===== config.mk =====
export PLATFORM = ihp-sg13g2
export DESIGN_NAME = sync_fifo_prog
export DESIGN_NICKNAME = d
export VERILOG_FILES = /design/src/rtl/fifo_pkg.sv /design/src/rtl/fifo_ram.sv /design/src/rtl/sync_fifo_prog.sv
export SDC_FILE = /design/constraint.sdc
export NUM_CORES = 1
export LEC_CHECK = 0
export ABC_CLOCK_PERIOD_IN_PS = 2900
export BUFFER_PORTS_ARGS = -buffer_cell sg13g2_buf_2
export CORE_ASPECT_RATIO = 1.4
export CORE_MARGIN = 20
export CORE_UTILIZATION = 35
export CTS_CLUSTER_SIZE = 5
export DETAILED_ROUTE_END_ITERATION = 7
export SETUP_SLACK_MARGIN = 0.05
export SLEW_MARGIN = 40
export SYNTH_ARGS = -nofsm -noshare
export SYNTH_HDL_FRONTEND = slang
export SYNTH_SLANG_ARGS = --single-unit

===== constraint.sdc =====
create_clock -name clk_i -period 2.9 [get_ports clk_i]
set_clock_uncertainty 0.1 [all_clocks]
set_input_delay 0.145 -clock clk_i [delete_from_list [all_inputs] [get_ports clk_i]]
set_output_delay 0.145 -clock clk_i [all_outputs]
set_load 0.05 [all_outputs]

===== src/rtl/fifo_pkg.sv =====
// Shared FIFO package: pointer-width derivation, the DEPTH power-of-two
// check (also used by the dual-clock FIFO), reset-value constants and the
// per-cycle operation encoding used by the single-clock FIFO control.
package fifo_pkg;

    // Address width for a given depth; a depth of 1 still gets one bit.
    function automatic int ptr_width(input int depth);
        return (depth > 1) ? $clog2(depth) : 1;
    endfunction

    // True when depth is a power of two and at least 2.
    function automatic bit is_pow2(input int depth);
        return (depth >= 2) && ((depth & (depth - 1)) == 0);
    endfunction

    // Reset values of the single-bit status outputs.
    localparam logic RST_EMPTY = 1'b1;
    localparam logic RST_FULL  = 1'b0;
    localparam logic RST_PULSE = 1'b0;
    localparam logic RST_ERR   = 1'b0;

    // Encoded as {write accepted, read accepted} so it can be cast directly.
    typedef enum logic [1:0] {
        OP_IDLE     = 2'b00,
        OP_POP      = 2'b01,
        OP_PUSH     = 2'b10,
        OP_PUSH_POP = 2'b11
    } fifo_op_e;

endpackage


===== src/rtl/fifo_ram.sv =====
// Simple dual-port storage array for the FIFOs.
// Ports:
//   clk      write clock (rising edge)
//   wr_en    write strobe
//   wr_addr  write address
//   wr_data  write data
//   rd_addr  read address (asynchronous read)
//   rd_data  read data, combinational from rd_addr
// Contents are not reset.
module fifo_ram #(
    parameter int WIDTH = 8,
    parameter int DEPTH = 16,
    parameter int AW    = 4
) (
    input  logic             clk,
    input  logic             wr_en,
    input  logic [AW-1:0]    wr_addr,
    input  logic [WIDTH-1:0] wr_data,
    input  logic [AW-1:0]    rd_addr,
    output logic [WIDTH-1:0] rd_data
);

    logic [WIDTH-1:0] mem [DEPTH];

    always_ff @(posedge clk) begin
        if (wr_en) begin
            mem[wr_addr] <= wr_data;
        end
    end

    assign rd_data = mem[rd_addr];

endmodule


===== src/rtl/sync_fifo_prog.sv =====
// Single-clock FIFO with occupancy count, programmable almost-full /
// almost-empty thresholds, synchronous flush and sticky error status.
// Optional macro: SYNC_FIFO_FWFT_EN selects first-word-fall-through read
// data; when undefined, rdata_o is registered on each accepted read.
// Ports:
//   clk_i, res_i            clock (rising edge), async active-high reset
//   wr_en_i, wdata_i        write request and data
//   rd_en_i                 read request (pop in FWFT mode)
//   flush_i                 synchronous flush, overrides wr/rd
//   clr_err_i               clears err_o (a new error in the same cycle wins)
//   af_thresh_i/ae_thresh_i almost-full / almost-empty thresholds
//   rdata_o                 read data
//   full_o, empty_o         registered occupancy flags
//   almost_full_o/_empty_o  count_o >= af_thresh_i / count_o <= ae_thresh_i
//   count_o                 occupancy 0..DEPTH
//   overflow_o/underflow_o  one-cycle pulse per rejected write / read
//   err_o                   sticky OR of the pulses
module sync_fifo_prog
    import fifo_pkg::*;
#(
    parameter int WIDTH     = 8,
    parameter int DEPTH     = 16,
    parameter int PTR_WIDTH = ptr_width(DEPTH)
) (
    input  logic                 clk_i,
    input  logic                 res_i,
    input  logic                 wr_en_i,
    input  logic [WIDTH-1:0]     wdata_i,
    input  logic                 rd_en_i,
    input  logic                 flush_i,
    input  logic                 clr_err_i,
    input  logic [PTR_WIDTH:0]   af_thresh_i,
    input  logic [PTR_WIDTH:0]   ae_thresh_i,
    output logic [WIDTH-1:0]     rdata_o,
    output logic                 full_o,
    output logic                 empty_o,
    output logic                 almost_full_o,
    output logic                 almost_empty_o,
    output logic [PTR_WIDTH:0]   count_o,
    output logic                 overflow_o,
    output logic                 underflow_o,
    output logic                 err_o
);

    if (!is_pow2(DEPTH)) begin : g_depth_check
        $error("sync_fifo_prog: DEPTH must be a power of two >= 2");
    end

    localparam logic [PTR_WIDTH:0] ONE       = (PTR_WIDTH+1)'(1);
    localparam logic [PTR_WIDTH:0] DEPTH_CNT = (PTR_WIDTH+1)'(DEPTH);

    logic [PTR_WIDTH:0] wptr;
    logic [PTR_WIDTH:0] rptr;
    logic [PTR_WIDTH:0] count;
    logic [PTR_WIDTH:0] count_next;
    logic               full;
    logic               empty;
    logic               overflow;
    logic               underflow;
    logic               err;
    logic               rd_acc;
    logic               wr_acc;
    logic               rd_rej;
    logic               wr_rej;
    fifo_op_e           op;
    logic [WIDTH-1:0]   ram_rdata;
    logic [WIDTH-1:0]   rdata_q;

    // Acceptance. A read can make room for a write at full, but a write can
    // never satisfy a read from empty. Flush suppresses both and their errors.
    always_comb begin
        rd_acc = rd_en_i && !empty && !flush_i;
        wr_acc = wr_en_i && (!full || rd_acc) && !flush_i;
        rd_rej = rd_en_i && empty && !flush_i;
        wr_rej = wr_en_i && !wr_acc && !flush_i;
        op     = fifo_op_e'({wr_acc, rd_acc});
    end

    always_comb begin
        count_next = count;
        if (flush_i) begin
            count_next = '0;
        end else begin
            unique case (op)
                OP_PUSH: count_next = count + ONE;
                OP_POP:  count_next = count - ONE;
                default: count_next = count;
            endcase
        end
    end

    always_ff @(posedge clk_i or posedge res_i) begin
        if (res_i) begin
            wptr      <= '0;
            rptr      <= '0;
            count     <= '0;
            full      <= RST_FULL;
            empty     <= RST_EMPTY;
            overflow  <= RST_PULSE;
            underflow <= RST_PULSE;
            err       <= RST_ERR;
        end else begin
            overflow  <= wr_rej;
            underflow <= rd_rej;
            if (flush_i) begin
                wptr <= '0;
                rptr <= '0;
            end else begin
                if (wr_acc) wptr <= wptr + ONE;
                if (rd_acc) rptr <= rptr + ONE;
            end
            count <= count_next;
            full  <= (count_next == DEPTH_CNT);
            empty <= (count_next == '0);
            // Flush leaves the sticky error untouched, including a clear.
            if (wr_rej || rd_rej) begin
                err <= 1'b1;
            end else if (clr_err_i && !flush_i) begin
                err <= 1'b0;
            end
        end
    end

    fifo_ram #(
        .WIDTH (WIDTH),
        .DEPTH (DEPTH),
        .AW    (PTR_WIDTH)
    ) u_ram (
        .clk     (clk_i),
        .wr_en   (wr_acc),
        .wr_addr (wptr[PTR_WIDTH-1:0]),
        .wr_data (wdata_i),
        .rd_addr (rptr[PTR_WIDTH-1:0]),
        .rd_data (ram_rdata)
    );

`ifdef SYNC_FIFO_FWFT_EN
    // The head entry is shown straight from the array while non-empty;
    // rdata_q tracks the shown word so it can be held once the FIFO drains
    // or is flushed.
    always_ff @(posedge clk_i or posedge res_i) begin
        if (res_i) begin
            rdata_q <= '0;
        end else if (!empty) begin
            rdata_q <= ram_rdata;
        end
    end

    assign rdata_o = empty ? rdata_q : ram_rdata;
`else
    always_ff @(posedge clk_i or posedge res_i) begin
        if (res_i) begin
            rdata_q <= '0;
        end else if (rd_acc) begin
            rdata_q <= ram_rdata;
        end
    end

    assign rdata_o = rdata_q;
`endif

    assign full_o         = full;
    assign empty_o        = empty;
    assign count_o        = count;
    assign overflow_o     = overflow;
    assign underflow_o    = underflow;
    assign err_o          = err;
    assign almost_full_o  = (count >= af_thresh_i);
    assign almost_empty_o = (count <= ae_thresh_i);

endmodule


# Word level (Yosys, flattened, before mapping)
# Memories as Yosys holds them, arrays and structs flattened. A register that Yosys moved wholly into a read port is not among the register bits.
# Cells that the tools add are included.
dict set report totals {
  n_memories 1
  output_inout_bits 20
  in_bits 24
  elab_cells 47
  ram_bits 128
  register_bits 20
}
dict set report classes {
  add_sub_neg 4
  mux 10
  n_eq_ne 3
  n_reduce_logical 19
  magnitude_cmp 2
}
# memory depth word_bits rd rd_ports_with_merged_regs wr line_no
set mem_list {}
lappend mem_list {u_ram.mem 16 8 1 1 1 fifo_ram.sv:23} ;# logic [WIDTH-1:0] mem [DEPTH];
# operator count
set ops {}
lappend ops {{$mux W5} 5}
lappend ops {{$add A5 B1 Y5 const B} 3}
lappend ops {{$pmux W5 S2} 1}
lappend ops {{$logic_and A1 B1 Y1} 9}
lappend ops {{$reduce_bool A2 Y1} 3}
lappend ops {{$eq A5 B5 Y1 const B} 1}
lappend ops {{$ge A5 B5 Y1} 1}
lappend ops {{$le A5 B5 Y1} 1}
lappend ops {{$logic_not A5 Y1} 1}
lappend ops {{$sub A5 B1 Y5 const B} 1}
lappend ops {{$logic_not A1 Y1} 4}
lappend ops {{$mux W1} 4}
lappend ops {{$eq A2 B1 Y1 const B} 1}
lappend ops {{$eq A2 B2 Y1 const B} 1}
lappend ops {{$logic_or A1 B1 Y1} 2}

# Longest topological paths before layout
# Gate-level depths: netlist of run 1.
dict set report depth {
  ltp_word 11
  mapped_depth 8
  depth_no_buf 5
}

# Cells and area by module
# A second synthesis of run 1 with hierarchy kept.
dict set report hier_totals {
  hier_cells 535
  area_unflattened_um2 13454.9
}
# mod n_inst cells_per_inst area_per_inst_um2
set modules_own_cells {}
lappend modules_own_cells {fifo_ram 1 386 10922.1}
lappend modules_own_cells {sync_fifo_prog 1 149 2532.8}

# Worst setup path after synthesis of run 1
# No wires, ideal clock.
dict set report synth_path {
  path_type {register to output}
  start {register count[0] (netlist: count_o[0])}
  end {output almost_empty_o}
  slack_ns 1.356
  arrival_ns 1.299
  path_stages_with_launch 7
  t_required_ns 2.655
  path_cell_list {dfrbpq_1 buf_1 nand2b_1 o21ai_1 a22oi_1 o21ai_1 nand4_1}
}
dict set report synth_via {
  elab_chain_cells 1
}
# element line_no
set synth_lines {}
lappend synth_lines {{start: declaration} sync_fifo_prog.sv:54} ;# logic [PTR_WIDTH:0] count;
lappend synth_lines {{start signal: assignment} sync_fifo_prog.sv:112} ;# count <= count_next;
lappend synth_lines {{$le A5 B5 Y1} sync_fifo_prog.sv:169} ;# assign almost_empty_o = (count <= ae_thresh_i);
lappend synth_lines {{end: declaration} sync_fifo_prog.sv:38} ;# output logic almost_empty_o,
# No other way between the ends.

# Worst setup path in the final report of run 1
dict set report layout_path {
  start {input flush_i}
  end {memory u_ram.mem[7][3]}
}
dict set report layout_via {
  elab_chain_cells 7
}
# element line_no
set layout_lines {}
lappend layout_lines {{start: declaration} sync_fifo_prog.sv:30} ;# input logic flush_i,
lappend layout_lines {{$logic_not A1 Y1 (*)} {sync_fifo_prog.sv:72, sync_fifo_prog.sv:73}}
lappend layout_lines {{$logic_and A1 B1 Y1} sync_fifo_prog.sv:72} ;# rd_acc = rd_en_i && !empty && !flush_i;
lappend layout_lines {{$logic_or A1 B1 Y1} sync_fifo_prog.sv:73} ;# wr_acc = wr_en_i && (!full || rd_acc) && !flush_i;
lappend layout_lines {{$logic_and A1 B1 Y1} sync_fifo_prog.sv:73}
lappend layout_lines {{$logic_and A1 B1 Y1 (*)} sync_fifo_prog.sv:73}
lappend layout_lines {{$mux W1 (*)} fifo_ram.sv:26} ;# if (wr_en) begin
lappend layout_lines {{$mux W1 (implied by the code) (*)} fifo_ram.sv:27} ;# mem[wr_addr] <= wr_data;
lappend layout_lines {{end: declaration} fifo_ram.sv:23}
# Every way passes the cells marked *; elsewhere a longest branch is shown, timed or not.

==> results of run 1 <==
==> worst max-delay path: cells and delay by family <==
family                 cells  cell delay, ns
AND/OR/NAND/NOR            3            0.71
multiplexers               1            0.18
buffers and inverters      3            0.69
AO/OA/AOI/OAI              1            0.17
==> sequential cells by signal (all words and copies together), names as in the netlist <==
name         count
empty_o          1
rptr             4
u_ram.mem      128
err_o            1
count_o          5
underflow_o      1
wptr             4
rdata_o          8
overflow_o       1
full_o           1
==> routing by layer <==
layer   up-vias  GRT usage, %  share of wire (%)
Metal1     2448             -                  -
Metal2     2109          15.3                 55
Metal3       80          8.75                 41
Metal4        0         0.127                3.4
Metal5        -             0                  0
==> path summary, 6_finish.rpt <==
path                                                start                         to  slack [ns]  cells after the start
worst min-delay path                              rd_en_i        rptr[0]$_DFFE_PP0P_        0.03                      4
max in group asynchronous                           res_i       count_o[2]$_DFF_PP0_        2.00                      4
worst min register to register  u_ram.mem[7][4]$_DFFE_PP_  u_ram.mem[7][4]$_DFFE_PP_        0.21                      1
worst max-delay path                              flush_i  u_ram.mem[7][3]$_DFFE_PP_        1.14                      8
min in group asynchronous                           res_i        wptr[0]$_DFFE_PP0P_        0.37                      3
worst max register to register          empty_o$_DFF_PP1_  u_ram.mem[7][3]$_DFFE_PP_        1.16                      6
==> metrics by stage <==
stage	util, %	total power [mW]	cell area [um^2]	worst slack, ns	hold WS [ns]
2_1_floorplan	-	3.80	14300	1.36	0.197
3_3_place_gp	38.7	3.99	14500	1.16	0.207
3_5_place_dp	38.7	4.00	14500	1.16	0.209
4_1_cts	43.4	6.38	16200	1.13	0.00564
5_1_grt	43.4	6.53	16200	1.02	0.0369
6_report	43.4	6.34	16200	1.14	0.0348
==> cells in the final DEF (no fill, tap or decap), types with 2 or more instances in the layout <==
cell and instances:
dfrbpq_1 154, mux2_1 133, tiehi 128, buf_2 44
buf_1 40, buf_8 33, mux4_1 32, nor2_1 26
o21ai_1 23, inv_1 19, and2_1 18, buf_16 16
dlygate4sd3_1 14, nand2_1 13, nand2b_1 11, nor3_1 9
a221oi_1 9, a21oi_1 8, nand3_1 7, nor2b_1 6
xnor2_1 6, nand4_1 5, xor2_1 3, a21o_1 3
a22oi_1 3, or3_1 2, nand3b_1 2, nor3_2 2
and3_1 2
==> cell families (layout without fill, tap and decap cells) <==
group                     count (synthesis)  count (layout)  synth area share (%)
DFF                                     154             154                  56.5
other                                     1             128                0.0544
muxes                                   165             165                  27.2
buffers and inverters                    69             166                  4.32
AOI/OAI and AO/OA                        47              47                  3.72
xor gates and xnor gates                  9               9                 0.979
and+or+nand+nor                         107             107                  7.18
==> layout make-up <==
type | instances | area [um^2] | area share [%]
multi-input combinational | 328 | 5220 | 32.2
inverter | 13 | 70.8 | 0.436
sequential | 154 | 7540 | 46.5
tie | 128 | 929 | 5.73
timing repair buffer | 98 | 918 | 5.66
clock buffer | 49 | 1500 | 9.28
clock inverter | 6 | 32.7 | 0.201
==> power groups by stage <==
stage | sequential (mW) | combinational (mW) | clock, mW
after floorplan | 3.37 | 0.425 | 0
after global placement | 3.33 | 0.663 | 0
after detailed placement | 3.33 | 0.670 | 0
after CTS | 3.30 | 0.688 | 2.39
after global routing | 3.32 | 0.731 | 2.48
final | 3.30 | 0.679 | 2.37
==> out/results.ini, run 1 <==
[sta]
drv_fanout = 1
max_clock_freq_ghz = 0.568
setup_violations = 0
slew_violations = 0
slew_headroom_pct = 79.2
tns_ns = 0
hold_violations = 0
post-route-period-util_pct = 60.7
period_minus_slack_ns = 1.76
rsz0062_at_grt = false
worst_pin_slew_ns = 0.521

[critical_path]
start_kind = input pin
arrival_ns = 1.91
crit_chain = dlygate4sd3_1 -> buf_2 -> nand3b_1 -> a21oi_2 -> nand4_1 -> or3_1 -> buf_1 -> mux2_1
crit_fanout = 8
cpMaxStageDelayCell = dlygate4sd3_1
max_stage_delay_ns = 0.36
worstPathRequired_ns = 3.05
endpoint_kind = flop
worstSetupPathType = in -> reg

[drt]
drc = 0
metal2Wirelength_um = 13100
postRouteAntennaNets = 0
first_pass_iters = 4
vias = 4637
routedWlPerCell_um = 30.6
finalWirelength_um = 23800
dr.first_iter.drc_count = 153
wl_metal4_um = 807
wl_metal3_um = 9860
routed_via_density = 5.98

[global_routing]
grt-ovfl-total = 0
grt_max_degree = 17
grt_pass1_vias = 5036
track_usage_pct = 5.86
grt_antenna_before_repair = 0
grt_pass1_wl_um = 36400

[place]
dp_cells = 707
gp_congestion = 0.486
hpwl_um = 17000
numPortBuffers = 43

[synth]
ys_top_cells_by_count = dfrbpq_1 (154), mux2_1 (133), buf_1 (33)
yosysTopAreaCell = dfrbpq_1
synth.most_common_cell = dfrbpq_1
avgSynthCellArea_um2 = 24.2
yosysSeqAreaShare_pct = 56.5
synth_top_area_share_pct = 56.5
ys_seq_elements = 154
yosys_warnings = 1
netlist_instances = 552
synth_area_um2 = 13300
yosysUniqueCellTypes = 33
synthTopCellsByArea = dfrbpq_1 (57%), mux2_1 (18%), mux4_1 (9.1%)
synth-main-ff-cell = dfrbpq_1

[clock_tree]
cts-root-buf = buf_8
path_clk_slew_ns = 0.03
worstSkewPairLatency_ns = 0.37
cts.sinks = 154
post_cts_resized = 0
cts_tree = built
cts_buffer_depth = 3
cts_setup_buffers = 0
numCtsBuffers = 49
h-tree-depth = 5
cts_hold_buf = 14

[floorplan]
tap_cells = 0
core_area_um2 = 37300
io_pins = 44
initial_utilization_pct = 35.7
die_w_um = 205
dieArea_um2 = 55600
die_h_um = 271
rows = 60

[pwr]
p_seq_share_pct = 52.0
powerDensity_nw_per_um2 = 391
comb_power_share_pct = 10.7
clockPowerShare_pct = 37.3
p_switching_mw = 1.16
power.leakage_nw = 1430
p_int_mw = 5.18
vdd_drop_max_uv = 3970
swShare_pct = 18.3

[min_path]
worst_hold_path_type = in -> reg

[cells_and_area]
area_growth_syn_to_layout_pct = 21.5
num_antenna_cells = 0
layout.nets = 796
final_cells = 776
drive_gt1_share_pct = 12.5
fillers = 2154

[outcome]
violations = max-fanout violations
status = complete, but fails checks

[flow_run]
cap_violations = 0

Power figures use the tool's default switching activity.
==> inputs of run 2 (changes only) <==
--- a/config.mk
+++ b/config.mk
@@ -5,7 +5,7 @@
 export SDC_FILE = /design/constraint.sdc
 export NUM_CORES = 1
 export LEC_CHECK = 0
-export ABC_CLOCK_PERIOD_IN_PS = 2900
+export ABC_CLOCK_PERIOD_IN_PS = 1600
 export BUFFER_PORTS_ARGS = -buffer_cell sg13g2_buf_2
 export CORE_ASPECT_RATIO = 1.4
 export CORE_MARGIN = 20
==> constraint.sdc (replaced) <==
create_clock -name clk_i -period 1.6 [get_ports clk_i]
set_clock_uncertainty 0.1 [all_clocks]
set_input_delay 0.08 -clock clk_i [delete_from_list [all_inputs] [get_ports clk_i]]
set_output_delay 0.08 -clock clk_i [all_outputs]
set_load 0.05 [all_outputs]
==> run 2 against run 1 <==
Net effect:
- the run still ends with max-fanout violations unresolved
- final cell count is 2.8% higher
- core utilization grew 0.86 points
- setup slack got worse by 1.1 ns
- non-clock buffer count is 22 higher
- sequential share of layout area decreased by 0.88 points
- cell area increased by 2.0%
- power is 82% higher
- critical path type unchanged
- largest cell class unchanged
- highest routed layer unchanged
==> out/results.ini, run 2 (same netlist as run 1, synthesis figures left out) <==
[sta]
slew_headroom_pct = 87.9
drv_fanout = 1
max_clock_freq_ghz = 0.658
slew_violations = 0
tns_ns = 0
layout_setup_ws_ns = 0.0813
worst_pin_slew_ns = 0.303
period_minus_slack_ns = 1.52
setup_violations = 0
rsz0062_at_grt = true
hold_slack_ns = 0.201
hold_violations = 0
post-route-period-util_pct = 94.9

[critical_path]
rr_startpoint = empty_o$_DFF_PP1_
start_kind = input pin
cp-startpoint = flush_i
endpoint_kind = flop
arrival_ns = 1.67
worstSetupPathType = in -> reg
worstPathRequired_ns = 1.75
r2r_end = err_o$_DFFE_PP0P_
rr_worst_depth = 6
r2r_slack_ns = 0.13
crit_fanout = 8

[cells_and_area]
final_util_pct = 44.3
regMostFlops = u_ram.mem
area_growth_syn_to_layout_pct = 23.9
fillers = 2148
layout.nets = 818
largest_reg_flops = 128
drive_gt1_share_pct = 15.8
register_area_um2 = 7550
final_cells = 798
final_cell_area_um2 = 16500
multi_input_area_um2 = 5230
num_antenna_cells = 0
layout_common_cells = dfrbpq_1 (152), mux2_1 (133), tiehi (128)
layout_commonest_cell = dfrbpq_1

[drt]
first_pass_iters = 4
postRouteAntennaNets = 0
vias = 4671
drc = 0
dr.first_iter.drc_count = 188
routedWlPerCell_um = 29.5
finalWirelength_um = 23600
routed_via_density = 5.85

[global_routing]
track_usage_pct = 5.72
grt_max_degree = 17
grt_pass1_vias = 4986
grt_antenna_before_repair = 0
grt_pass1_wl_um = 35900
grt-ovfl-total = 0

[clock_tree]
path_clk_slew_ns = 0.03
worstSkewPairLatency_ns = 0.37
cts-root-buf = buf_8
cts_buffer_depth = 3
cts.sinks = 154
cts_tree = built
numCtsBuffers = 49
h-tree-depth = 5

[flow_run]
cap_violations = 0

[floorplan]
core_area_um2 = 37300
io_pins = 44
tap_cells = 0
die_w_um = 205
die_h_um = 271
rows = 60
initial_utilization_pct = 35.7
dieArea_um2 = 55600

[pwr]
powerDensity_nw_per_um2 = 697
vdd_drop_max_uv = 7760
power.leakage_nw = 1410
p_total_mw = 11.5

[min_path]
holdPathEnd = u_ram.mem[8][2]$_DFFE_PP_
worst_hold_path_type = in -> reg
hp-start = wdata_i[2]
min_path_cells = 3

[outcome]
status = complete, but fails checks
violations = max-fanout violations

[place]
place_area_um2 = 14700
dp_cells = 726
numPortBuffers = 43
post-place-ws_ns = 0.0980
gp_congestion = 0.484
hpwl_um = 17300

-- run 2: worst max path at each step --
| stage | depth (start not counted) | slack (ns) | end |
|---|---|---|---|
| 6_report | 8 | 0.08 | err_o$_DFFE_PP0P_ |
| 5_1_grt | 6 | 0.04 | u_ram.mem[15][4]$_DFFE_PP_ |
| 2_1_floorplan | 6 | 0.12 | almost_empty_o |
| 3_5_place_dp | 7 | 0.1 | u_ram.mem[3][5]$_DFFE_PP_ |
| 4_1_cts | 7 | 0.07 | almost_empty_o |
| 3_3_place_gp | 7 | 0.12 | u_ram.mem[3][3]$_DFFE_PP_ |
-- run 2: worst max-delay path, stage by stage --
cell and delay (ns):
dlygate4sd3_1 0.36, buf_2 0.11, buf_2 0.14, nand2b_1 0.10, a21oi_1 0.08, dlygate4sd3_1 0.38, nand2b_1 0.06, dlygate4sd3_1 0.38
-- run 2: final cells by class --
type	count	share of cell area (%)
sequential	154	45.6
inverter	13	0.439
timing repair buffer	120	7.42
clock inverter	6	0.197
multi-input combinational	328	31.6
clock buffer	49	9.09
tie	128	5.62
-- run 2: what timing repair did --
item                                    in CTS  in global routing
hold buffers                                15                  0
endpoints found under the hold margin       71                  0
cloned                                       0                  0
pin swaps                                    0                  2
gates resized for setup                      1                  7
endpoints found under the setup margin       1                 45
setup buffers                                0                  2
-- run 2: report_power, final --
group          total, mW  internal (mW)  switching (mW)
clock               4.29           2.97            1.31
combinational       1.26          0.652           0.605
sequential          5.98           5.80           0.187
-- run 2: routing by layer --
layer	track usage (%)	vias to the layer above	wire, um
Metal1	-	2498	-
Metal2	15.6	2127	13800
Metal3	8.09	46	9340
Metal4	0.0797	0	370
Metal5	0	-	0
==> inputs of run 3 (changes only) <==
--- a/config.mk
+++ b/config.mk
@@ -6,12 +6,12 @@
 export NUM_CORES = 1
 export LEC_CHECK = 0
 export ABC_CLOCK_PERIOD_IN_PS = 1600
-export BUFFER_PORTS_ARGS = -buffer_cell sg13g2_buf_2
 export CORE_ASPECT_RATIO = 1.4
 export CORE_MARGIN = 20
 export CORE_UTILIZATION = 35
 export CTS_CLUSTER_SIZE = 5
 export DETAILED_ROUTE_END_ITERATION = 7
+export DONT_BUFFER_PORTS = 1
 export SETUP_SLACK_MARGIN = 0.05
 export SLEW_MARGIN = 40
 export SYNTH_ARGS = -nofsm -noshare
==> run 3 against run 2 <==
Net effect:
- the flow still finishes with violations (max-fanout violations)
- die area stayed put
- critical path type unchanged
- cell area is 0.81% lower
- flip-flop and latch count did not move
==> out/results.ini, run 3 (same netlist as run 1, synthesis figures left out) <==
[outcome]
status = complete, but fails checks
violations = max-fanout violations

[global_routing]
track_usage_pct = 6.08
grt_pass1_wl_um = 37900
grt_antenna_before_repair = 0
grt_pass1_vias = 5045
grt-ovfl-total = 0
grt_max_degree = 17

[clock_tree]
worstSkewPairLatency_ns = 0.37
path_clk_slew_ns = 0.03
cts_tree = built
cts.sinks = 154
h-tree-depth = 5
numCtsBuffers = 49
cts-root-buf = buf_8
cts_buffer_depth = 3

[drt]
first_pass_iters = 4
metal2Wirelength_um = 14300
vias = 4824
routedWlPerCell_um = 33.0
drc = 0
wl_metal4_um = 708
dr.first_iter.drc_count = 232
wl_metal3_um = 10500
postRouteAntennaNets = 0
top_layer = Metal4
finalWirelength_um = 25500
routed_via_density = 6.24

[sta]
tns_ns = 0
post-route-period-util_pct = 96.8
max_clock_freq_ghz = 0.646
drv_fanout = 1
period_minus_slack_ns = 1.55
slew_headroom_pct = 87.7
hold_slack_ns = 0.0232
worst_pin_slew_ns = 0.309
setup_violations = 0
slew_violations = 0
hold_violations = 0
rsz0062_at_grt = true
layout_setup_ws_ns = 0.0519

[place]
dp_cells = 674
gp_congestion = 0.497
numPortBuffers = 0
post-place-ws_ns = 0.137
place_area_um2 = 14300
hpwl_um = 18200

[pwr]
powerDensity_nw_per_um2 = 698
power.leakage_nw = 1430
p_total_mw = 11.5
vdd_drop_max_uv = 8600

[critical_path]
arrival_ns = 1.69
endpoint_kind = flop
cpMaxStageDelayCell = dlygate4sd3_1
worstPathRequired_ns = 1.74
worstSetupPathType = in -> reg
max_stage_delay_ns = 0.42
cp_top_family = buffers and inverters
crit_fanout = 11
cp.buffers_inverters = 3
crit_chain = dlygate4sd3_1 -> buf_2 -> nor2b_1 -> and2_2 -> nand3_1 -> xnor2_1 -> nor2_1 -> dlygate4sd3_1
start_kind = input pin
cp_common_cell = dlygate4sd3_1

[cells_and_area]
regMostFlops = u_ram.mem
num_antenna_cells = 0
final_cell_area_um2 = 16400
largest_reg_flops = 128
drive_gt1_share_pct = 11.1
layout_commonest_cell = dfrbpq_1
area_growth_syn_to_layout_pct = 22.9
layout.nets = 793
final_util_pct = 43.9
layout_common_cells = dfrbpq_1 (149), mux2_1 (133), tiehi (128)
final_cells = 773

[floorplan]
die_w_um = 205
io_pins = 44
rows = 60
die_h_um = 271
tap_cells = 0
initial_utilization_pct = 35.7
core_area_um2 = 37300
dieArea_um2 = 55600

[min_path]
worst_hold_path_type = in -> reg

[flow_run]
cap_violations = 0

## run 3: changes by cell type in the layout (fill, tap and decap cells not counted), moves of 2 or more
| cell | before | now |
|---|---|---|
| dfrbpq_2 | 2 | 5 |
| buf_2 | 60 | 11 |
| buf_8 | 38 | 40 |
| buf_1 | 36 | 46 |
| buf_4 | 4 | 8 |
| dfrbpq_1 | 152 | 149 |
| dlygate4sd3_1 | 15 | 23 |
## run 3: tightest hold or removal path, stage by stage
cell and delay (ns):
o21ai_1 0.07, a22oi_1 0.13, mux2_1 0.17
## run 3: final timing paths
path | start | end | slack [ns] | cells past startpoint
hold reg to reg | u_ram.mem[9][4]$_DFFE_PP_ | u_ram.mem[9][4]$_DFFE_PP_ | 0.22 | 1
setup reg to reg | empty_o$_DFF_PP1_ | wptr[3]$_DFFE_PP0P_ | 0.09 | 7
min in group asynchronous | res_i | overflow_o$_DFF_PP0_ | 0.22 | 2
hold / removal | wr_en_i | count_o[4]$_DFF_PP0_ | 0.02 | 3
max in group asynchronous | res_i | count_o[1]$_DFF_PP0_ | 0.86 | 3
setup / recovery | flush_i | rptr[2]$_DFFE_PP0P_ | 0.05 | 8
## run 3: what timing repair did
item,CTS,global route
pin swaps,0,6
setup buffers,0,4
hold buffers,23,0
hold endpoints to repair,149,0
resized for setup,6,13
setup endpoints to repair,2,121
## run 3: cell type report
type / instances / area [um^2]
clock buffer: 49 / 1500
clock inverter: 6 / 32.7
fill: 2125 / 20900
inverter: 13 / 70.8
multi-input combinational: 328 / 5220
sequential: 154 / 7550
tie: 128 / 929
timing repair buffer: 95 / 1090
## run 3: where the power goes
part           switching (mW)  internal (mW)  total, mW
clock network            1.29           2.97       4.27
logic                   0.407          0.596       1.00
registers               0.386           5.80       6.19
## run 3: layer usage
metal / vias to the layer above / GRT usage, %
Metal4: 0 / 0.0558
Metal3: 95 / 9.07
Metal5: - / 0
Metal1: 2450 / -
Metal2: 2279 / 16.0
